==> config.mk <==
export PLATFORM = ihp-sg13g2
export DESIGN_NAME = elevator_scan_ctrl
export DESIGN_NICKNAME = d
export VERILOG_FILES = /design/src/rtl/elevator_scan_ctrl.sv
export SDC_FILE = /design/constraint.sdc
export NUM_CORES = 1
export LEC_CHECK = 0
export ABC_CLOCK_PERIOD_IN_PS = 4350
export BUFFER_PORTS_ARGS = -buffer_cell sg13g2_buf_2
export CAP_MARGIN = 20
export CORE_MARGIN = 35
export CORE_UTILIZATION = 45
export CTS_CLUSTER_SIZE = 7
export DETAILED_ROUTE_END_ITERATION = 8
export HOLD_SLACK_MARGIN = 0.05
export PLACE_DENSITY = 0.71
export SYNTH_ARGS = -nofsm -noshare
export SYNTH_HDL_FRONTEND = slang
export SYNTH_SLANG_ARGS = --single-unit
==> constraint.sdc <==
create_clock -name clk -period 4.35 [get_ports clk]
set_input_delay 1.305 -clock clk [delete_from_list [all_inputs] [get_ports clk]]
set_output_delay 1.305 -clock clk [all_outputs]
set_load 0.05 [all_outputs]
==> src/rtl/elevator_scan_ctrl.sv <==
// SCAN-order elevator controller for NUM_FLOORS floors with timed travel and door phases.
// Requests are OR-latched until served; emergency stop freezes the car but keeps requests.
//
// state        | meaning
// -------------+-------------------------------------------------------------
// S_IDLE       | car parked, motor halted, choosing the next action
// S_MOVE_UP    | travelling towards a higher floor
// S_MOVE_DOWN  | travelling towards a lower floor
// S_DOOR       | door open at current_floor for DOOR_CYCLES cycles
// S_EMERGENCY  | car frozen until emergency_stop is released
module elevator_scan_ctrl #(
    parameter int NUM_FLOORS    = 8,
    parameter int FLOOR_W       = $clog2(NUM_FLOORS),
    parameter int TRAVEL_CYCLES = 4,
    parameter int DOOR_CYCLES   = 3
) (
    input  logic                  clk,
    input  logic                  reset,
    input  logic [NUM_FLOORS-1:0] floor_req,
    input  logic                  emergency_stop,
    output logic                  move_up,
    output logic                  move_down,
    output logic                  motor_stop,
    output logic                  door_open,
    output logic [FLOOR_W-1:0]    current_floor,
    output logic [NUM_FLOORS-1:0] pending_req,
    output logic                  direction
);

    localparam int TC_W = (TRAVEL_CYCLES > 1) ? $clog2(TRAVEL_CYCLES) : 1;
    localparam int DC_W = (DOOR_CYCLES > 1) ? $clog2(DOOR_CYCLES) : 1;
    localparam logic [TC_W-1:0]    TRAVEL_LAST = TC_W'(TRAVEL_CYCLES - 1);
    localparam logic [DC_W-1:0]    DOOR_LAST   = DC_W'(DOOR_CYCLES - 1);
    localparam logic [FLOOR_W-1:0] TOP_FLOOR   = FLOOR_W'(NUM_FLOORS - 1);

    typedef enum logic [2:0] {
        S_IDLE,
        S_MOVE_UP,
        S_MOVE_DOWN,
        S_DOOR,
        S_EMERGENCY
    } state_t;

    state_t                  state, state_nxt;
    logic [FLOOR_W-1:0]      floor_nxt;
    logic                    dir_nxt;
    logic [TC_W-1:0]         travel_cnt, travel_nxt;
    logic [DC_W-1:0]         door_cnt, door_nxt;
    logic [NUM_FLOORS-1:0]   pending_nxt;

    logic [FLOOR_W-1:0]      floor_up, floor_dn;
    logic                    above_cur, below_cur, above_up, below_dn;
    logic                    at_top, at_bottom;

    function automatic logic any_above(input logic [NUM_FLOORS-1:0] req,
                                       input logic [FLOOR_W-1:0] floor);
        any_above = 1'b0;
        for (int i = 0; i < NUM_FLOORS; i++) begin
            if (req[i] && (i > int'(floor))) any_above = 1'b1;
        end
    endfunction

    function automatic logic any_below(input logic [NUM_FLOORS-1:0] req,
                                       input logic [FLOOR_W-1:0] floor);
        any_below = 1'b0;
        for (int i = 0; i < NUM_FLOORS; i++) begin
            if (req[i] && (i < int'(floor))) any_below = 1'b1;
        end
    endfunction

    // Neighbour floors wrap at the ends; at_top/at_bottom keep them from being used there.
    assign floor_up  = current_floor + FLOOR_W'(1);
    assign floor_dn  = current_floor - FLOOR_W'(1);
    assign at_top    = (current_floor == TOP_FLOOR);
    assign at_bottom = (current_floor == '0);
    assign above_cur = any_above(pending_req, current_floor);
    assign below_cur = any_below(pending_req, current_floor);
    assign above_up  = any_above(pending_req, floor_up);
    assign below_dn  = any_below(pending_req, floor_dn);

    always_comb begin
        state_nxt  = state;
        floor_nxt  = current_floor;
        dir_nxt    = direction;
        travel_nxt = travel_cnt;
        door_nxt   = door_cnt;

        if (emergency_stop) begin
            state_nxt  = S_EMERGENCY;
            travel_nxt = '0;
            door_nxt   = '0;
        end else begin
            case (state)
                S_IDLE: begin
                    if (pending_req[current_floor]) begin
                        state_nxt = S_DOOR;
                    end else if (above_cur && (direction || !below_cur)) begin
                        state_nxt = S_MOVE_UP;
                        dir_nxt   = 1'b1;
                    end else if (below_cur) begin
                        state_nxt = S_MOVE_DOWN;
                        dir_nxt   = 1'b0;
                    end
                end
                S_MOVE_UP: begin
                    if (travel_cnt == TRAVEL_LAST) begin
                        travel_nxt = '0;
                        if (at_top) begin
                            state_nxt = S_IDLE;
                        end else begin
                            floor_nxt = floor_up;
                            if (pending_req[floor_up]) state_nxt = S_DOOR;
                            else if (!above_up)        state_nxt = S_IDLE;
                        end
                    end else begin
                        travel_nxt = travel_cnt + TC_W'(1);
                    end
                end
                S_MOVE_DOWN: begin
                    if (travel_cnt == TRAVEL_LAST) begin
                        travel_nxt = '0;
                        if (at_bottom) begin
                            state_nxt = S_IDLE;
                        end else begin
                            floor_nxt = floor_dn;
                            if (pending_req[floor_dn]) state_nxt = S_DOOR;
                            else if (!below_dn)        state_nxt = S_IDLE;
                        end
                    end else begin
                        travel_nxt = travel_cnt + TC_W'(1);
                    end
                end
                S_DOOR: begin
                    if (door_cnt == DOOR_LAST) begin
                        door_nxt  = '0;
                        state_nxt = S_IDLE;
                    end else begin
                        door_nxt = door_cnt + DC_W'(1);
                    end
                end
                S_EMERGENCY: state_nxt = S_IDLE;
                default:     state_nxt = S_IDLE;
            endcase
        end

        // The floor being served swallows its own request while the door is (about to be) open.
        pending_nxt = pending_req | floor_req;
        if (state == S_DOOR)     pending_nxt[current_floor] = 1'b0;
        if (state_nxt == S_DOOR) pending_nxt[floor_nxt]     = 1'b0;
    end

    always_ff @(posedge clk) begin
        if (reset) begin
            state         <= S_IDLE;
            current_floor <= '0;
            pending_req   <= '0;
            direction     <= 1'b1;
            travel_cnt    <= '0;
            door_cnt      <= '0;
        end else begin
            state         <= state_nxt;
            current_floor <= floor_nxt;
            pending_req   <= pending_nxt;
            direction     <= dir_nxt;
            travel_cnt    <= travel_nxt;
            door_cnt      <= door_nxt;
        end
    end

    always_comb begin
        move_up    = (state == S_MOVE_UP);
        move_down  = (state == S_MOVE_DOWN);
        motor_stop = !((state == S_MOVE_UP) || (state == S_MOVE_DOWN));
        door_open  = (state == S_DOOR);
    end

endmodule

==> reports/qor.csv, run 1 <==
metric,value,unit
status,completed,
worst slew pin tran,0.377,ns
worst setup path class,register to output port,
fin crit share,55.8,%
Final setup viols,0,
Routed Antenna Nets,0,
Pwr Total,395,uW
vias post-DR,1679,
R2R depth,9,
"area leader, netlist",dfrbpq_1,
DP HPWL,5.68,mm
Die Ht,152,um
ANT cells,0,
min Tclk post-route,2.43,ns
CP arrival,1.12,ns
area of the multi-input gates,0.00179,mm2
internal power,307,uW
Synth cell types,36,
Crit. End Element,output port,
YS warnings,1,
post-synth top area share,30.9,%
VDD IR-drop max,0.859,mV
Pwr Density,117,mW/mm2
Area growth syn-to-layout,12.0,%
post-synthesis xor/xnor area fraction,1.44,%
row cnt,20,
Critical Path Source,state[1]$_SDFF_PP0_,
Final Util,54.7,%
Worst EP required,3.04,ns
dpl cells,262,
synthesized area,0.00302,mm2
Longest Clk Path Bufs,2,
drc violations,0,
sequential share of power,62.9,%
register area,931,um2
wl on Metal2,3.91,mm
"Gates resized, CTS repair",0,
core area,0.00617,mm2
CP Max Fanout,8,
initial antenna violation count,0,
Leakage,180,nW
Die W,152,um
worst r2r src,current_floor[0]$_SDFF_PP0_,
clock share of power,21.6,%
Root Buffer,buf_4,
final-layout fill cell count,395,
input/output buffers,26,
complex-gate fraction of the synthesized area,23.4,%
worst skew pair latency,0.19,ns
"Clk pin slew, worst setup/hold paths",0.04,ns
total CTS buffers,5,
Psw,88.2,uW
Global Route Usage Sum,4.04,%
clock sinks,19,
register area share after synthesis,30.9,%
Synth Register Bits,19,
CTS hold repair buffers,0,
Synth Flop Type,dfrbpq_1,
Hold Path Class,register to register,
Top Metal Used,Metal4,
"top cells by area, synth","dfrbpq_1, a221oi_1, a21oi_1",
R2R Setup Slk,2.21,ns
Fin Clk Skew,0.00408,ns
final wirelength,7.06,mm
Post CTS Setup Buffer Count,0,
DR WL Metal4,180,um
Initial Util,48.9,%
vias in the first global route,1686,
GRT overflow,0,
first-pass GRT wire length,10.9,mm
simple-gate portion of the synthesized area,28.2,%
switch share,22.3,%
Final GP Congestion,0.495,
Worst Setup EP,door_open,
setup_tns,0,ns
main combinational cell family by area after synthesis,simple AND/OR/NAND/NOR gates,
per-cell routed wire length,26.3,um
WHS,0.347,ns
Vias/cell,6.26,
H-Tree Depth,2,
CP Launch Type,register,
Pre-Repair DR Iteration Count,4,
# IOs,27,
post-synthesis average cell area,14.0,um2
max-fanout violation count,0,
Final Max Slew Viols,0,
largest net degree at the start of global routing,9,
final instance count without filler cells,268,
RSZ-0062 raised after global routing,no,
tap cells,0,
total die area,0.0231,mm2
max cap viols,0,
post-synthesis mux area share,6.14,%
CTS tree,done,
Metal3 WL post-DR,2.97,mm
Synth Instances,215,
final hold vios,0,
reg-to-reg endpoint,pending_req[4]$_SDFF_PP0_,
fmax,412,MHz
combinational fraction of design power,15.4,%
worst rel slew slack,84.9,%
layout cell share with drive strength beyond 1,14.6,%
Final #Nets,280,
DRT iter0 DRCs,110,
## placed cells by master (no fill, tap or decap), types with 5 or more instances in the layout
cell type  instances
a21o_1             6
a221oi_1          18
dfrbpq_1          19
or2_1              6
buf_1             17
tiehi             19
inv_1             14
nor2_1            22
nand3_1            5
nand2_1            5
nor2b_1            5
o21ai_1           15
a21oi_1           18
buf_4              5
mux2_1             6
a22oi_1            5
nand2b_1          12
nor3_1            13
buf_2             26
and2_1             7
## synthesized netlist by cell type, drive strengths merged, types with 2 or more instances
library cell and count:
mux2 6, xnor2 2, nand3b 4, a221oi 18, nor3 13, or3 2
nor2b 7, a21oi 19, and2 7, nand2 5, a21o 6, or2 8
nand3 5, nor2 22, buf 14, dfrbpq 19, inv 15, a22oi 5
o21ai 15, mux4 2, nor4 3, nand2b 12
## power groups by stage
stage	clock network (mW)	logic (mW)	registers [mW]
after floorplan	0	0.0368	0.257
after global placement	0	0.0603	0.251
after detailed placement	0	0.0607	0.251
after CTS	0.0878	0.0611	0.249
after global routing	0.0935	0.0661	0.250
final	0.0855	0.0610	0.249
## kinds of logic (layout without fill, tap and decap cells)
kind of cell           count (synthesis)  after routing
AND/OR/NAND/NOR                       92             92
XOR/XNOR                               3              3
other                                  1             19
flip-flops                            19             19
buffers and inverters                 29             64
AO/OA/AOI/OAI                         63             63
multiplexers                           8              8
## worst max-delay path: stages (launching register included)
cell and delay, ns:
dfrbpq_1 0.22, buf_1 0.15, nand3b_1 0.29, inv_1 0.10
buf_2 0.17
## worst min path at each step
stage                             startpoint                        to  depth (start not counted)
floorplan           door_cnt[0]$_SDFFE_PP0P_  door_cnt[0]$_SDFFE_PP0P_                          2
global placement    door_cnt[0]$_SDFFE_PP0P_  door_cnt[0]$_SDFFE_PP0P_                          2
detailed placement  door_cnt[1]$_SDFFE_PP0P_  door_cnt[1]$_SDFFE_PP0P_                          2
CTS                 door_cnt[1]$_SDFFE_PP0P_  door_cnt[1]$_SDFFE_PP0P_                          2
global route        door_cnt[0]$_SDFFE_PP0P_  door_cnt[0]$_SDFFE_PP0P_                          2
finish              door_cnt[1]$_SDFFE_PP0P_  door_cnt[1]$_SDFFE_PP0P_                          2
## through the flow
step	area, um2	setup slack, ns
5_1_grt	3380	1.81
6_report	3380	1.92
2_1_floorplan	3150	2.16
4_1_cts	3380	1.92
3_3_place_gp	3300	1.90
3_5_place_dp	3300	1.88
## flip-flops by register name, indices dropped and copies added (netlist names)
signal,flops
direction,1
door_cnt,2
travel_cnt,2
current_floor,3
pending_req,8
state,3
## per-layer routing
layer / global-route usage [%] / vias up
Metal5: 0 / -
Metal4: 0.0934 / 0
Metal3: 6.07 / 37
Metal2: 10.5 / 755
Metal1: - / 887
## final cells by class
class                           count  share of cell area, %
Tie cell                           19                   4.08
Sequential cell                    19                   27.6
Clock buffer                        5                   2.15
Multi-Input combinational cell    166                   52.9
Clock inverter                      1                  0.161
Timing Repair Buffer               43                   10.6
Inverter                           15                   2.53
Note: power is estimated with default switching activity, not from simulation.
==> run 2: changes to the inputs <==
--- a/config.mk
+++ b/config.mk
@@ -5,7 +5,7 @@
 export SDC_FILE = /design/constraint.sdc
 export NUM_CORES = 1
 export LEC_CHECK = 0
-export ABC_CLOCK_PERIOD_IN_PS = 4350
+export ABC_CLOCK_PERIOD_IN_PS = 2500
 export BUFFER_PORTS_ARGS = -buffer_cell sg13g2_buf_2
 export CAP_MARGIN = 20
 export CORE_MARGIN = 35
==> constraint.sdc (replaced) <==
create_clock -name clk -period 2.5 [get_ports clk]
set_input_delay 0.75 -clock clk [delete_from_list [all_inputs] [get_ports clk]]
set_output_delay 0.75 -clock clk [all_outputs]
set_load 0.05 [all_outputs]
==> run 2 against run 1 <==
Hold slack got worse by 0.020 ns; first-iteration DRC count fell by 27%; sequential power is 74% higher; global-route usage hardly changed; critical path type is now register to register; critical endpoint is now pending_req[6]$_SDFF_PP0_; highest routed layer is now Metal5.
==> reports/qor.csv, run 2 (synthesis gave the netlist of run 1 again) <==
metric,value,unit,change
min-delay src,door_cnt[0]$_SDFFE_PP0P_,,
CP top delay family,compound AO/OA/AOI/OAI gates,,
WHS,0.328,ns,-0.0198 ns
Fin Clk Skew,0.00663,ns,+0.00255 ns
# IOs,27,,unchanged
CP Launch Type,register,,
Final setup viols,0,,unchanged
Leakage,184,nW,+2.2%
Min-Delay Path Depth,2,,unchanged
worst slew pin tran,0.339,ns,-0.0385 ns
per-cell routed wire length,26.1,um,-0.76%
Pre-Repair DR Iteration Count,4,,unchanged
CP cell instances,buf_1 > buf_1 > nor2b_1 > a22oi_1 > a221oi_1 > a21o_1 > a21oi_1 > a221oi_1 > a221oi_1,,
Worst Path Buf+Inv,2,,-1
Root Buffer,buf_4,,
number of flip-flops in the largest register,8,,unchanged
largest net degree at the start of global routing,9,,unchanged
"commonest non-fill, non-tap cell in the layout",buf_2,,
fin crit share,75.8,%,
register area,931,um2,unchanged
CP arrival,1.95,ns,+0.83 ns
Routed Antenna Nets,0,,unchanged
placed instance area,0.00329,mm2,-0.16%
Hold Path Class,register to register,,
tap cells,0,,unchanged
combinational fraction of design power,15.2,%,-0.2 points
max cap viols,0,,unchanged
area of the multi-input gates,0.00179,mm2,unchanged
Finished Cell Area,0.00337,mm2,-0.16%
DP HPWL,5.63,mm,-0.94%
CP Max Fanout,8,,unchanged
worst rel slew slack,86.5,%,+1.5 points
ANT cells,0,,unchanged
final wirelength,6.98,mm,-1.1%
worst r2r src,current_floor[0]$_SDFF_PP0_,,
Die Ht,152,um,unchanged
Final #Nets,279,,-0.36%
sequential share of power,63.1,%,+0.2 points
VDD IR-drop max,2.00,mV,+130%
core area,0.00617,mm2,unchanged
Global Route Usage Sum,4.06,%,+0.017 points
Post CTS Setup Buffer Count,0,,unchanged
final instance count without filler cells,267,,-0.37%
Final GP Congestion,0.496,,+0.18%
final hold vios,0,,unchanged
H-Tree Depth,2,,unchanged
Vias/cell,6.26,,about the same
Area growth syn-to-layout,11.8,%,
first-pass GRT wire length,10.8,mm,-0.72%
Max stage delay on crit path,0.33,ns,+0.04 ns
final-layout fill cell count,380,,-3.8%
Psw,153,uW,+73%
most frequent CP cell,a221oi_1,,
fmax,527,MHz,
status,completed,,
Die W,152,um,unchanged
"Gates resized, CTS repair",0,,unchanged
layout cell share with drive strength beyond 1,15.0,%,+0.43 points
drc violations,0,,unchanged
CTS hold repair buffers,0,,unchanged
most frequent cells in the layout,"buf_2, nor2_1, dfrbpq_1, tiehi",,
max-fanout violation count,0,,unchanged
CTS tree,done,,
worst setup path class,register to register,,
clock sinks,19,,unchanged
Top reg by flops,pending_req,,
total CTS buffers,5,,unchanged
dpl cells,261,,-0.38%
input/output buffers,26,,unchanged
total die area,0.0231,mm2,unchanged
RSZ-0062 raised after global routing,no,,
clock share of power,21.7,%,about the same
CP max-delay cell,a221oi_1,,
vias post-DR,1672,,-0.42%
min Tclk post-route,1.90,ns,
internal power,534,uW,+74%
"Clk pin slew, worst setup/hold paths",0.05,ns,about the same
worst skew pair latency,0.20,ns,about the same
Initial Util,48.9,%,unchanged
R2R depth,9,,unchanged
GRT overflow,0,,unchanged
row cnt,20,,unchanged
Critical Path Source,current_floor[0]$_SDFF_PP0_,,
Worst EP required,2.55,ns,-0.49 ns
vias in the first global route,1655,,-1.8%
Largest regs,"pending_req x8, current_floor x3, state x3",,
Crit. End Element,register,,
Crit path depth,9,,+5
initial antenna violation count,0,,unchanged
setup_tns,0,ns,unchanged
DRT iter0 DRCs,80,,-27%
Final Max Slew Viols,0,,unchanged
Longest Clk Path Bufs,2,,unchanged
switch share,22.3,%,-0.049 points
Pwr Density,204,mW/mm2,+74%
## run 2: changes by cell type in the layout (fill, tap and decap cells not counted), sizes merged
| cell | delta |
|---|---|
| buf | -1 |
## run 2: worst register-to-register path, delay by kind of cell, from the launching register on
kind / cells / stage delay [ns]
DFF: 1 / 0.22
AOI/OAI and AO/OA: 6 / 1.04
buffers and inverters: 2 / 0.36
and+or+nand+nor: 1 / 0.13
## run 2: cell type report
cell class	instances	share of cell area, %
multi-input cells	166	53.0
flip-flops and latches	19	27.6
repair buffers	42	10.5
tie cells	19	4.09
inverters	15	2.53
clock buffers	5	2.15
clock inverters	1	0.161
## run 2: final timing paths
path / endpoint / slack (ns)
setup / recovery: pending_req[6]$_SDFF_PP0_ / 0.60
hold / removal: door_cnt[0]$_SDFFE_PP0P_ / 0.33
setup reg to reg: pending_req[6]$_SDFF_PP0_ / 0.60
hold reg to reg: door_cnt[0]$_SDFFE_PP0P_ / 0.33
## run 2: metrics by stage
stage / utilization, % / worst slack [ns] / power (mW)
2_1_floorplan: - / 0.868 / 0.512
3_3_place_gp: 53.4 / 0.589 / 0.542
3_5_place_dp: 53.4 / 0.590 / 0.542
4_1_cts: 54.6 / 0.605 / 0.692
5_1_grt: 54.6 / 0.460 / 0.717
6_report: 54.6 / 0.604 / 0.687
## run 2: routing by layer
layer / GRT usage, % / wire, um / share of wire, % / vias to the layer above
Metal1: - / - / - / 883
Metal2: 10.7 / 3890 / 56 / 747
Metal3: 5.98 / 2820 / 40 / 39
Metal4: 0 / 249 / 3.6 / 3
Metal5: 0 / 19 / 0.27 / -
## run 2: power by group through the flow
| stage | clock network (mW) | logic, mW | registers (mW) |
|---|---|---|---|
| after floorplan | 0 | 0.0641 | 0.448 |
| after global placement | 0 | 0.104 | 0.438 |
| after detailed placement | 0 | 0.104 | 0.438 |
| after CTS | 0.154 | 0.105 | 0.433 |
| after global routing | 0.169 | 0.114 | 0.434 |
| final | 0.149 | 0.104 | 0.434 |
